[config.mk]
export PLATFORM = asap7
export DESIGN_NAME = updown_counter_param_flat
export DESIGN_NICKNAME = d
export VERILOG_FILES = /design/src/rtl/updown_counter_param_if.sv /design/src/rtl/updown_counter_param.sv /design/src/flat_wrapper.sv
export SDC_FILE = /design/constraint.sdc
export NUM_CORES = 1
export LEC_CHECK = 0
export BUFFER_PORTS_ARGS = -buffer_cell BUFx3_ASAP7_75t_R
export CAP_MARGIN = 10
export CORE_UTILIZATION = 54
export CORNER = TC
export DETAILED_ROUTE_END_ITERATION = 8
export HOLD_SLACK_MARGIN = 8.0
export PLACE_DENSITY = 0.81
export SETUP_SLACK_MARGIN = 50.0
export SKIP_CTS_REPAIR_TIMING = 1
export SLEW_MARGIN = 10
export SYNTH_ARGS = -nofsm -noshare
export SYNTH_HDL_FRONTEND = slang
export SYNTH_SLANG_ARGS = --single-unit
export TNS_END_PERCENT = 100
[constraint.sdc]
# times in ps, capacitances in fF
create_clock -name clk -period 330 [get_ports clk]
set_input_delay 16.5 -clock clk [delete_from_list [all_inputs] [get_ports clk]]
set_output_delay 16.5 -clock clk [all_outputs]
set_load 1 [all_outputs]
[src/rtl/updown_counter_param_if.sv]
// Control/status bundle for the parametrised up/down counter.
// The master drives the count controls and the slave returns the count and flags.
interface updown_counter_param_if #(
    parameter int WIDTH = 12
);
    logic             en;
    logic             up;
    logic             clr;
    logic             ld;
    logic [WIDTH-1:0] ld_val;
    logic [WIDTH-1:0] q;
    logic             tc;
    logic             ovf;

    modport master (
        output en, up, clr, ld, ld_val,
        input  q, tc, ovf
    );

    modport slave (
        input  en, up, clr, ld, ld_val,
        output q, tc, ovf
    );
endinterface

[src/rtl/updown_counter_param.sv]
// Parametrised up/down counter with load, clear, wrap/saturate bounds,
// optional enable edge detection, a terminal-count pulse and a sticky overflow flag.
module updown_counter_param #(
    parameter int WIDTH   = 12,
    parameter int MAX_VAL = 4095,
    parameter int SAT     = 0,
    parameter int EDGE_EN = 0
) (
    input  logic                    clk,
    input  logic                    rst,
    updown_counter_param_if.slave   bus
);
    localparam logic [WIDTH-1:0] MAX_Q = WIDTH'(MAX_VAL);

    logic [WIDTH-1:0] cnt_q, cnt_d;
    logic             tc_q, tc_d;
    logic             ovf_q, ovf_d;
    logic             en_prev_q;
    logic             cnt_evt;

    assign cnt_evt = (EDGE_EN != 0) ? (bus.en & ~en_prev_q) : bus.en;

    // Bounds are checked against MAX_Q, so q never leaves 0..MAX_VAL.
    always_comb begin
        cnt_d = cnt_q;
        tc_d  = 1'b0;
        ovf_d = ovf_q;
        if (bus.clr) begin
            cnt_d = '0;
            ovf_d = 1'b0;
        end else if (bus.ld) begin
            cnt_d = (bus.ld_val > MAX_Q) ? MAX_Q : bus.ld_val;
        end else if (cnt_evt) begin
            if (bus.up) begin
                if (cnt_q >= MAX_Q) begin
                    cnt_d = (SAT != 0) ? cnt_q : '0;
                    tc_d  = 1'b1;
                    ovf_d = 1'b1;
                end else begin
                    cnt_d = cnt_q + 1'b1;
                end
            end else begin
                if (cnt_q == '0) begin
                    cnt_d = (SAT != 0) ? cnt_q : MAX_Q;
                    tc_d  = 1'b1;
                    ovf_d = 1'b1;
                end else begin
                    cnt_d = cnt_q - 1'b1;
                end
            end
        end
    end

    always_ff @(posedge clk or negedge rst) begin
        if (!rst) begin
            cnt_q     <= '0;
            tc_q      <= 1'b0;
            ovf_q     <= 1'b0;
            en_prev_q <= 1'b0;
        end else begin
            cnt_q     <= cnt_d;
            tc_q      <= tc_d;
            ovf_q     <= ovf_d;
            en_prev_q <= bus.en;
        end
    end

    assign bus.q   = cnt_q;
    assign bus.tc  = tc_q;
    assign bus.ovf = ovf_q;
endmodule

[src/flat_wrapper.sv]
// flat-port wrapper written by rule: the top's interface ports become plain ports
module updown_counter_param_flat 
#(
    parameter int WIDTH   = 12,
    parameter int MAX_VAL = 4095,
    parameter int SAT     = 0,
    parameter int EDGE_EN = 0
)
  (clk, rst, bus_en, bus_up, bus_clr, bus_ld, bus_ld_val, bus_q, bus_tc, bus_ovf);
  updown_counter_param_if #(.WIDTH(WIDTH)) bus_i ();
  input  logic clk;
  input  logic rst;
  input wire logic [$bits(bus_i.en)-1:0] bus_en;
  input wire logic [$bits(bus_i.up)-1:0] bus_up;
  input wire logic [$bits(bus_i.clr)-1:0] bus_clr;
  input wire logic [$bits(bus_i.ld)-1:0] bus_ld;
  input wire logic [$bits(bus_i.ld_val)-1:0] bus_ld_val;
  output wire logic [$bits(bus_i.q)-1:0] bus_q;
  output wire logic [$bits(bus_i.tc)-1:0] bus_tc;
  output wire logic [$bits(bus_i.ovf)-1:0] bus_ovf;
  assign bus_i.en = bus_en;
  assign bus_i.up = bus_up;
  assign bus_i.clr = bus_clr;
  assign bus_i.ld = bus_ld;
  assign bus_i.ld_val = bus_ld_val;
  assign bus_q = bus_i.q;
  assign bus_tc = bus_i.tc;
  assign bus_ovf = bus_i.ovf;
  updown_counter_param #(.WIDTH(WIDTH), .MAX_VAL(MAX_VAL), .SAT(SAT), .EDGE_EN(EDGE_EN)) u_core (.clk(clk), .rst(rst), .bus(bus_i));
endmodule
Word-level counts from Yosys, hierarchy flattened
Cells that the tools add are included.
Operators by class
  add/sub/neg operators: 2
  order comparisons: 1
  equality and inequality tests: 2
  muxes and demuxes: 18
  reductions and logical operators: 5
Operators by type and width (count)
  2-to-1 mux 12 bit: 6
  adder 12 x 1 -> 12 bit, second input constant: 1
  greater-or-equal comparator 12 bit, second input constant: 1
  zero test 12 bit: 1
  2-to-1 mux 1 bit: 12
  subtractor 12 x 1 -> 12 bit, second input constant: 1
  nonzero test 3 bit: 2
  AND reduction 4 bit: 1
  inequality test 3 x 1 -> 1 bit, second input constant: 1
  inequality test 2 bit, second input constant: 1
  nonzero test 2 bit: 1
Storage, ports and cells
  input bits: 18
  logic and storage cells: 31
  bits in registers: 14

Longest topological paths before layout
Gate-level depths: netlist (run 1).
  depth in word-level cells: 6
  mapped depth: 6
  depth with buffers taken out: 5

Least setup slack after synthesis (run 1)
Ideal clock, no wire load.
  path kind: register -> register
  from: register u_core.cnt_q[0], in the netlist u_core.bus.q[0]
  to: register u_core.cnt_q[10], in the netlist u_core.bus.q[10]
  stages on the path, launching flop included: 7
  library setup time: 8.4 ps
  path slack: 58.8 ps
  path buffers: 1
  period minus slack after synthesis: 271.2 ps
  arrival time: 262.8 ps
  cell sequence: DFFASRHQNx1 BUFx12f OR5x2 NOR3x2 XNOR2x2 AND3x1 OR4x2
Between the ends
  word-level cells in the longest chain between the ends: 6
Ends and longest elaborated chain
  start: declaration: RTL line updown_counter_param.sv:15  | logic [WIDTH-1:0] cnt_q, cnt_d;
  start signal: assignment: RTL line updown_counter_param.sv:61  | cnt_q <= cnt_d;
  subtractor 12 x 1 -> 12 bit, or another cell as far along: RTL line updown_counter_param.sv:48  | cnt_d = cnt_q - 1'b1;
  2-to-1 mux 12 bit, on equally long branches: RTL line updown_counter_param.sv:43, updown_counter_param.sv:35
  2-to-1 mux 12 bit *: RTL line updown_counter_param.sv:34  | if (bus.up) begin
  2-to-1 mux 12 bit *: RTL line updown_counter_param.sv:33  | end else if (cnt_evt) begin
  2-to-1 mux 12 bit *: RTL line updown_counter_param.sv:31  | end else if (bus.ld) begin
  2-to-1 mux 12 bit *: RTL line updown_counter_param.sv:28  | if (bus.clr) begin
Every way passes the cells marked *; elsewhere a longest branch is shown, timed or not. The select of a mux whose other input is x is not followed.
A chain may end at the register's enable or synchronous reset.

Final worst setup path (run 1)
  from: register u_core.cnt_q[3], in the netlist u_core.bus.q[3]
  to: register u_core.cnt_q[10], in the netlist u_core.bus.q[10]
The elaborated chain is that of the path after synthesis.

==> results.py, run 1 <==
metrics = {
    "outcome": {
        "status": "finished, final reports clean",
    },
    "cts": {
        "clkSinkCount": 14,
        "clockBufferDepth": 2,
        "htree_levels": 1,
        "cts_tree": "built",
        "cts_buffers": 3,
        "insertion_delay_ps": 42,
        "cts-root-buf": "BUFx2",
        "clkTransAtPathRegs_ps": 25,
    },
    "worst_hold_path": {
        "hold_class": "primary input to register",
    },
    "placement": {
        "postPlaceCellArea_um2": 21.4,
        "port_buffers": 31,
        "hpwl_um": 289,
        "gp_congestion": 0.475,
    },
    "critical_path": {
        "crit_path_end_kind": "register",
        "crit_fanout": 5,
        "crit_family": "simple AND/OR/NAND/NOR gates",
        "required_ps": 369,
        "crit_path_max_incr_delay_ps": 80,
        "critical_path_class": "register to register",
        "cpMaxStageDelayCell": "DFFASRHQNx1",
        "startpoint_type": "register",
        "crit_chain": "OR5x2 > NOR3x2 > XNOR2x2 > AND3x1 > OR4x2",
        "crit_buf_inv": 0,
        "cp_data_arrival_time_ps": 315,
    },
    "grt": {
        "grt_max_degree": 16,
        "grt.total_usage_pct": 8.01,
        "grt_pass1_vias": 1363,
        "grt_pass1_wl_um": 610,
        "grt_overflow": 0,
    },
    "timing": {
        "fmax_mhz": 3630,
        "fin_setup_tns_ps": 0,
        "rsz0062_at_grt": "false",
        "skew_ps": 2.76,
        "tightest_slew_ps": 84.2,
        "finalCriticalPeriod_ps": 276,
        "setup_viol": 0,
        "fin_crit_sh_pct": 83.5,
        "hold_slack_ps": 7.82,
        "final_max_slew_viol_count": 0,
        "hold_violations": 0,
        "max-slew-margin-rel_pct": 73.7,
    },
    "synth": {
        "yosys_warnings": 1,
        "syn_area_per_cell_um2": 0.131,
        "ys_seq_area_share_pct": 30.3,
        "synth-seq-cells": 14,
        "syn_inst": 134,
        "synth_area_um2": 17.5,
        "synth_cell_types": 34,
    },
    "floorplanning": {
        "io_pins": 32,
        "coreArea_um2": 30.6,
        "die_area_um2": 59.2,
        "rows": 20,
        "start_util_pct": 57.2,
        "die_x_um": 7.70,
        "die_h_um": 7.70,
    },
    "layout": {
        "regArea_um2": 5.31,
        "diodes": 0,
        "finalNetCount": 210,
        "fin_area_um2": 22.6,
        "syn2layout_area_growth_pct": 29.2,
        "fillers": 178,
        "drive_above_1_share_pct": 47.4,
        "utilization_pct": 74.0,
        "multi_input_comb_area_um2": 10.6,
    },
    "routing": {
        "route.detailed.drc": 0,
        "drt-vias-per-instance": 6.36,
        "totalWireLength_um": 376,
        "drt_iter0_drc": 40,
        "firstDrtPassIters": 2,
        "routedWlPerCell_um": 1.63,
        "vias": 1462,
        "antenna_left": 0,
    },
    "power": {
        "power.total_uw": 135,
        "ir_drop_v": 0.00353,
        "powerDensity_mw_per_mm2": 5940,
        "p_leak_nw": 17.3,
    },
    "flow_run": {
        "maxCapViolations": 0,
    },
}
[stage by stage]
| stage | worst slack [ps] | instances |
|---|---|---|
| floorplan | 58.8 | 147 |
| global placement | 55.8 | 214 |
| detailed placement | 52.1 | 214 |
| CTS | 49.4 | 217 |
| global route | 50.6 | 230 |
| finish | 54.3 | 230 |
[power by group]
group	internal [mW]	switching, mW	leakage, nW
clock	0.00945	0.0155	0.205
combinational	0.0360	0.0278	14.9
sequential	0.0397	0.00618	2.18
total	0.0851	0.0495	17.3
[cells in the final DEF (no fill, tap or decap), drive strengths merged]
cell type,n
AND2,8
AND3,8
AND4,8
AND5,1
AO21,14
AO22,5
AO32,2
AOI21,5
AOI211,1
BUF,50
DFFASRHQN,14
INV,18
NAND2,3
NOR2,5
NOR3,3
OA21,5
OA211,3
OAI21,3
OR2,3
OR3,2
OR4,3
OR5,1
TIEHI,14
XNOR2,10
XOR2,1
[kinds of logic after synthesis]
family          synth area share [%]
simple gates                    26.7
buf+inv                         9.07
compound gates                  23.6
other cells                    0.250
flops                           30.3
xor+xnor                        10.1
[cells in the mapped netlist]
cell | number | area, um^2
OA21x2 | 5 | 0.510
TIEHIx1 | 1 | 0.0437
XNOR2x2 | 10 | 1.60
INVx1 | 18 | 0.787
AO22x1 | 2 | 0.262
OAI21x1 | 3 | 0.350
OR3x1 | 2 | 0.175
DFFASRHQNx1 | 14 | 5.31
NOR2x1 | 5 | 0.437
AND4x1 | 6 | 0.612
AND3x1 | 7 | 0.612
BUFx12f | 1 | 0.262
BUFx6f | 1 | 0.146
AO21x1 | 13 | 1.14
XOR2x2 | 1 | 0.160
NAND2x1 | 3 | 0.262
AO32x1 | 2 | 0.233
NOR3x1 | 2 | 0.321
AO22x2 | 3 | 0.437
AND2x2 | 8 | 0.700
BUFx3 | 2 | 0.175
AOI21x1 | 5 | 0.583
NOR3x2 | 1 | 0.292
OR4x2 | 1 | 0.117
AOI211x1 | 1 | 0.175
OR4x1 | 2 | 0.204
AO21x2 | 1 | 0.102
OA211x2 | 3 | 0.350
OR5x2 | 1 | 0.131
AND3x4 | 1 | 0.204
BUFx2 | 3 | 0.219
OR2x2 | 3 | 0.262
AND4x2 | 2 | 0.233
AND5x1 | 1 | 0.117
[sequential cells by signal (all words and copies together) (netlist names)]
register and flops:
u_core.bus.q 12, u_core.bus.ovf 1, u_core.bus.tc 1
[layer usage]
| layer | GRT usage [%] | vias to the layer above | part of all wire (%) | routed length [um] |
|---|---|---|---|---|
| M4 | 2.05 | 20 | 9.6 | 36 |
| M2 | 18.4 | 785 | 38 | 144 |
| M1 | - | 566 | - | - |
| M6 | 0 | 0 | 0 | 0 |
| M5 | 2.31 | 0 | 3.2 | 12 |
| M3 | 16.1 | 91 | 49 | 183 |
| M7 | 0 | - | 0 | 0 |
[worst register-to-register path: cells and delay by family (launching register included)]
kind,cells,stage delay (ps)
xor gates and xnor gates,1,37
DFF,1,80
and+or+nand+nor,4,156
[final timing paths]
kind,startpoint,to,slack [ps],cells past startpoint
min in group asynchronous,rst,u_core.bus.q[5]$_DFFE_PN0P_,20,4
min reg2reg,u_core.bus.ovf$_DFFE_PN0P_,u_core.bus.ovf$_DFFE_PN0P_,71,2
max reg2reg,u_core.bus.q[3]$_DFFE_PN0P_,u_core.bus.q[10]$_DFFE_PN0P_,54,5
max in group asynchronous,rst,u_core.bus.q[2]$_DFFE_PN0P_,290,4
max,u_core.bus.q[3]$_DFFE_PN0P_,u_core.bus.q[10]$_DFFE_PN0P_,54,5
min,bus_ld_val[4],u_core.bus.q[4]$_DFFE_PN0P_,8,3
[area by class of cell]
type                            instances  area share, %
Multi-Input combinational cell         94           46.7
Sequential cell                        14           23.4
Timing Repair Buffer                   47           17.5
Tap cell                               40           5.15
Inverter                               18           3.48
Tie cell                               14           2.70
Clock buffer                            3          0.966
Power figures use the tool's default switching activity.
==> inputs of run 2 (changes only) <==
- CORE_UTILIZATION: 54 -> 49
- PLACE_DENSITY: 0.81 -> 0.77
- clock period: 330 -> 247 ps (I/O delays scaled with it)
==> run 2 against run 1 <==
  * The run now ends with negative setup slack unresolved
  * Worst hold slack improved by 1.6 ps
  * Power rose by 45%
  * Combinational power up 60%
  * Sequential cell count did not move
  * Register-to-register slack worse by 66 ps
  * Non-clock buffer count up 19
  * Clock power is 40% higher
  * Clock-buffer cell count stayed put
  * Clock skew is 0.39 ps higher
  * Critical path type unchanged
==> results.py, run 2 (same netlist as run 1, synthesis figures left out) <==
metrics = {
    "cts": {
        "clkSinkCount": 14,
        "clkTransAtPathRegs_ps": 27,
        "cts-root-buf": "BUFx2",
        "cts_buffers": 3,
        "clockBufferDepth": 2,
        "htree_levels": 1,
        "cts_tree": "built",
        "insertion_delay_ps": 43,
    },
    "power": {
        "ir_drop_v": 0.00242,
        "p_comb_share_pct": 52.2,
        "powerDensity_mw_per_mm2": 7910,
        "p_clk_share_pct": 17.9,
        "p_int_uw": 123,
        "power.total_uw": 196,
        "netSwitchingFraction_pct": 37.1,
        "seqPwrFrac_pct": 30.0,
        "p_sw_uw": 72.7,
        "p_leak_nw": 20.1,
    },
    "worst_hold_path": {
        "hold_depth": 2,
        "min_from": "bus_ld",
        "min_to": "u_core.bus.q[3]$_DFFE_PN0P_",
        "hold_class": "primary input to register",
    },
    "routing": {
        "drt_iter0_drc": 17,
        "routedWlPerCell_um": 1.69,
        "route.detailed.drc": 0,
        "vias": 1576,
        "firstDrtPassIters": 2,
        "dr_wl_m4_um": 43,
        "wl_m2_um": 150,
        "drt-vias-per-instance": 6.28,
        "totalWireLength_um": 423,
        "m3_length_um": 210,
        "antenna_left": 0,
    },
    "outcome": {
        "violations": "negative setup slack",
        "status": "finished with violations",
    },
    "floorplanning": {
        "die_h_um": 7.98,
        "die_x_um": 7.98,
        "rows": 21,
        "io_pins": 32,
        "start_util_pct": 52.0,
        "coreArea_um2": 33.7,
        "die_area_um2": 63.7,
    },
    "layout": {
        "largest_reg_flops": 12,
        "finalNetCount": 229,
        "fillers": 169,
        "drive_above_1_share_pct": 55.0,
        "layout_common_cells": "BUFx3, BUFx2, INVx1, DFFASRHQNx1, TIEHIx1",
        "fin_area_um2": 24.7,
        "regArea_um2": 5.31,
        "final_common_cell": "BUFx3",
        "multi_input_comb_area_um2": 10.8,
        "syn2layout_area_growth_pct": 41.1,
        "utilization_pct": 73.4,
        "diodes": 0,
        "stdcell_count": 251,
    },
    "critical_path": {
        "required_ps": 274,
        "r2r-start": "u_core.bus.q[3]$_DFFE_PN0P_",
        "cp_data_arrival_time_ps": 286,
        "rr_worst_depth": 6,
        "startpoint_type": "register",
        "rrSetupSlack_ps": -12,
        "crit_path_end_kind": "register",
        "r2r-end": "u_core.bus.ovf$_DFFE_PN0P_",
        "critical_path_class": "register to register",
        "crit_fanout": 6,
    },
    "timing": {
        "final_max_slew_viol_count": 0,
        "tightest_slew_ps": 66.6,
        "fin_crit_sh_pct": 105,
        "setup_ws_ps": -11.7,
        "hold_slack_ps": 9.39,
        "fin_setup_tns_ps": -44.0,
        "skew_ps": 3.15,
        "max-slew-margin-rel_pct": 79.2,
        "hold_violations": 0,
        "rsz0062_at_grt": "true",
        "setup_viol": 7,
        "finalCriticalPeriod_ps": 259,
        "fmax_mhz": 3860,
    },
    "grt": {
        "grt.total_usage_pct": 7.97,
        "grt_pass1_vias": 1459,
        "grt_pass1_wl_um": 653,
        "grt_overflow": 0,
        "grt_max_degree": 16,
    },
    "placement": {
        "hpwl_um": 320,
        "gp_congestion": 0.485,
        "postPlaceCellArea_um2": 22.6,
        "port_buffers": 31,
        "post-place-ws_ps": -6.82,
        "dp_cells": 228,
    },
    "flow_run": {
        "maxCapViolations": 0,
    },
}
==> run 2: routing by layer <==
metal,global-route usage [%],part of all wire [%]
M7,0,0
M6,0,0
M5,3.05,4.3
M4,2.53,10
M3,16.5,50
M2,16.8,35
==> run 2: power groups by stage <==
stage	Combinational [mW]	Sequential [mW]	Clock, mW
3_5_place_dp	0.0915	0.0600	0
4_1_cts	0.0918	0.0586	0.0353
6_report	0.102	0.0586	0.0350
2_1_floorplan	0.0622	0.0606	0
3_3_place_gp	0.0907	0.0598	0
5_1_grt	0.106	0.0590	0.0373
==> run 2: final cells by class <==
cell class              count  area share [%]
tie cells                  14            2.48
multi-input cells          94            43.9
clock buffers               3           0.884
inverters                  18            3.48
well taps                  42            4.95
flip-flops and latches     14            21.5
repair buffers             66            22.9
==> run 2: worst max path at each step <==
| stage | startpoint | endpoint | slack (ps) |
|---|---|---|---|
| final | u_core.bus.q[3]$_DFFE_PN0P_ | u_core.bus.ovf$_DFFE_PN0P_ | -12 |
| after global routing | u_core.bus.q[3]$_DFFE_PN0P_ | u_core.bus.ovf$_DFFE_PN0P_ | -15 |
| after CTS | u_core.bus.q[3]$_DFFE_PN0P_ | u_core.bus.ovf$_DFFE_PN0P_ | -11 |
| after detailed placement | u_core.bus.q[4]$_DFFE_PN0P_ | u_core.bus.q[10]$_DFFE_PN0P_ | -7 |
| after global placement | u_core.bus.q[4]$_DFFE_PN0P_ | u_core.bus.q[10]$_DFFE_PN0P_ | -3 |
| after floorplan | u_core.bus.q[0]$_DFFE_PN0P_ | u_core.bus.q[10]$_DFFE_PN0P_ | -19 |
==> run 2: critical path, cell delays in order, from the launching register on <==
cell and delay (ps):
DFFASRHQNx1 68, BUFx3 24, AND4x2 46, AND3x4 32
AO22x2 28, AND3x4 27, AO21x2 16
==> inputs of run 3 (changes only) <==
--- a/config.mk
+++ b/config.mk
@@ -8,4 +8,5 @@
 export BUFFER_PORTS_ARGS = -buffer_cell BUFx3_ASAP7_75t_R
 export CAP_MARGIN = 10
+export CORE_ASPECT_RATIO = 1.25
 export CORE_UTILIZATION = 49
 export CORNER = TC
==> constraint.sdc (replaced) <==
# times in ps, capacitances in fF
create_clock -name clk -period 247 [get_ports clk]
set_input_delay 12.35 -clock clk [delete_from_list [all_inputs] [get_ports clk]]
set_output_delay 12.35 -clock clk [all_outputs]
set_load 5 [all_outputs]
==> run 3 against run 2 <==
  * The flow still finishes with violations (negative setup slack)
  * Fmax shrank 1.6%
  * Power increased by 8.8%
  * Non-clock buffer count up 2
  * Combinational power rose by 17%
  * Sequential share of layout area shrank 0.83 points
  * Sequential power about the same
  * Utilization is 1.6 points higher
  * Die area grew 0.24%
  * Largest power group unchanged
==> results.py, run 3 (same netlist as run 1, synthesis figures left out) <==
metrics = {
    "layout": {
        "diodes": 0,
        "syn2layout_area_growth_pct": 46.8,
        "largest_reg_flops": 12,
        "utilization_pct": 75.0,
        "fillers": 187,
        "drive_above_1_share_pct": 56.9,
        "final_common_cell": "BUFx3",
        "layout_common_cells": "BUFx3, BUFx2, DFFASRHQNx1, TIEHIx1, AO21x1",
        "stdcell_count": 259,
        "finalNetCount": 231,
    },
    "routing": {
        "firstDrtPassIters": 2,
        "antenna_left": 0,
        "drt_iter0_drc": 22,
        "routedWlPerCell_um": 1.69,
        "totalWireLength_um": 437,
        "vias": 1610,
        "drt-vias-per-instance": 6.22,
        "route.detailed.drc": 0,
    },
    "grt": {
        "grt_overflow": 0,
        "grt_pass1_wl_um": 665,
        "grt.total_usage_pct": 8.30,
        "grt_pass1_vias": 1447,
        "grt_max_degree": 16,
    },
    "timing": {
        "setup_viol": 8,
        "final_max_slew_viol_count": 0,
        "tightest_slew_ps": 64.4,
        "hold_violations": 0,
        "finalCriticalPeriod_ps": 263,
        "fmax_mhz": 3800,
        "rsz0062_at_grt": "true",
        "hold_slack_ps": 7.83,
        "setup_ws_ps": -15.8,
        "skew_ps": 3.39,
        "max-slew-margin-rel_pct": 79.9,
        "fin_crit_sh_pct": 106,
    },
    "critical_path": {
        "crit_path_end_kind": "register",
        "critical_path_class": "register to register",
        "crit_chain": "BUFx3 > AND4x2 > AND4x1 > AO21x1 > AO22x1 > AO22x2",
        "startpoint_type": "register",
        "required_ps": 275,
        "cpMaxStageDelayCell": "DFFASRHQNx1",
        "cp_data_arrival_time_ps": 291,
        "crit_fanout": 6,
        "crit_path_max_incr_delay_ps": 68,
    },
    "power": {
        "ir_drop_v": 0.00354,
        "power.total_uw": 213,
        "p_leak_nw": 21.9,
        "powerDensity_mw_per_mm2": 8280,
    },
    "floorplanning": {
        "die_area_um2": 63.8,
        "rows": 24,
        "die_x_um": 7.35,
        "die_h_um": 8.69,
        "io_pins": 32,
        "coreArea_um2": 34.3,
        "start_util_pct": 51.1,
    },
    "cts": {
        "cts_tree": "built",
        "clkTransAtPathRegs_ps": 28,
        "cts_buffers": 3,
        "cts-root-buf": "BUFx2",
        "clockBufferDepth": 2,
        "htree_levels": 1,
        "insertion_delay_ps": 44,
        "clkSinkCount": 14,
    },
    "placement": {
        "port_buffers": 31,
        "hpwl_um": 328,
        "gp_congestion": 0.486,
        "dp_cells": 235,
    },
    "flow_run": {
        "maxCapViolations": 0,
    },
    "outcome": {
        "status": "finished with violations",
        "violations": "negative setup slack",
    },
    "worst_hold_path": {
        "hold_class": "primary input to register",
    },
}
run 3: power breakdown:
| part | total (mW) | switching (mW) | internal [mW] |
|---|---|---|---|
| Clock | 0.0357 | 0.0230 | 0.0127 |
| Combinational | 0.119 | 0.0563 | 0.0625 |
| Sequential | 0.0583 | 0.00535 | 0.0530 |
run 3: area by class of cell:
type	instances	area (um^2)	area share [%]
repair buffers	68	6.42	24.9
multi-input cells	94	10.8	42.2
tie cells	14	0.612	2.38
clock buffers	3	0.219	0.850
flip-flops and latches	14	5.31	20.6
well taps	48	1.40	5.44
inverters	18	0.919	3.57
run 3: metrics by stage:
step / area [um^2] / setup TNS [ps] / worst slack, ps
2_1_floorplan: 18.1 / -51.1 / -19.1
3_3_place_gp: 22.9 / -6.46 / -5.37
3_5_place_dp: 22.9 / -19.2 / -5.54
4_1_cts: 23.1 / -45.8 / -11.2
5_1_grt: 25.7 / -89.0 / -18.4
6_report: 25.7 / -62.3 / -15.8
run 3: final timing paths:
path | slack [ps] | to | from | cells past startpoint
min in group asynchronous | 14 | u_core.bus.q[2]$_DFFE_PN0P_ | rst | 4
max in group asynchronous | 212 | u_core.bus.q[10]$_DFFE_PN0P_ | rst | 4
worst max register to register | -16 | u_core.bus.q[6]$_DFFE_PN0P_ | u_core.bus.q[3]$_DFFE_PN0P_ | 6
worst max-delay path | -16 | u_core.bus.q[6]$_DFFE_PN0P_ | u_core.bus.q[3]$_DFFE_PN0P_ | 6
worst min register to register | 72 | u_core.bus.ovf$_DFFE_PN0P_ | u_core.bus.ovf$_DFFE_PN0P_ | 2
worst min-delay path | 8 | u_core.bus.q[6]$_DFFE_PN0P_ | bus_en | 3
run 3: per-layer routing:
layer | vias up | global-route usage [%] | wire, um
M7 | - | 0 | 0
M6 | 0 | 0 | 0
M5 | 0 | 2.91 | 14
M4 | 18 | 2.52 | 53
M3 | 126 | 17.4 | 231
M2 | 860 | 17.3 | 138
M1 | 606 | - | -
run 3: worst max-delay path, delay by kind of cell, from the launching register on:
kind / cells / cell delay [ps]
AO/OA/AOI/OAI: 3 / 74
buffers and inverters: 1 / 24
AND/OR/NAND/NOR: 2 / 80
flip-flops: 1 / 68
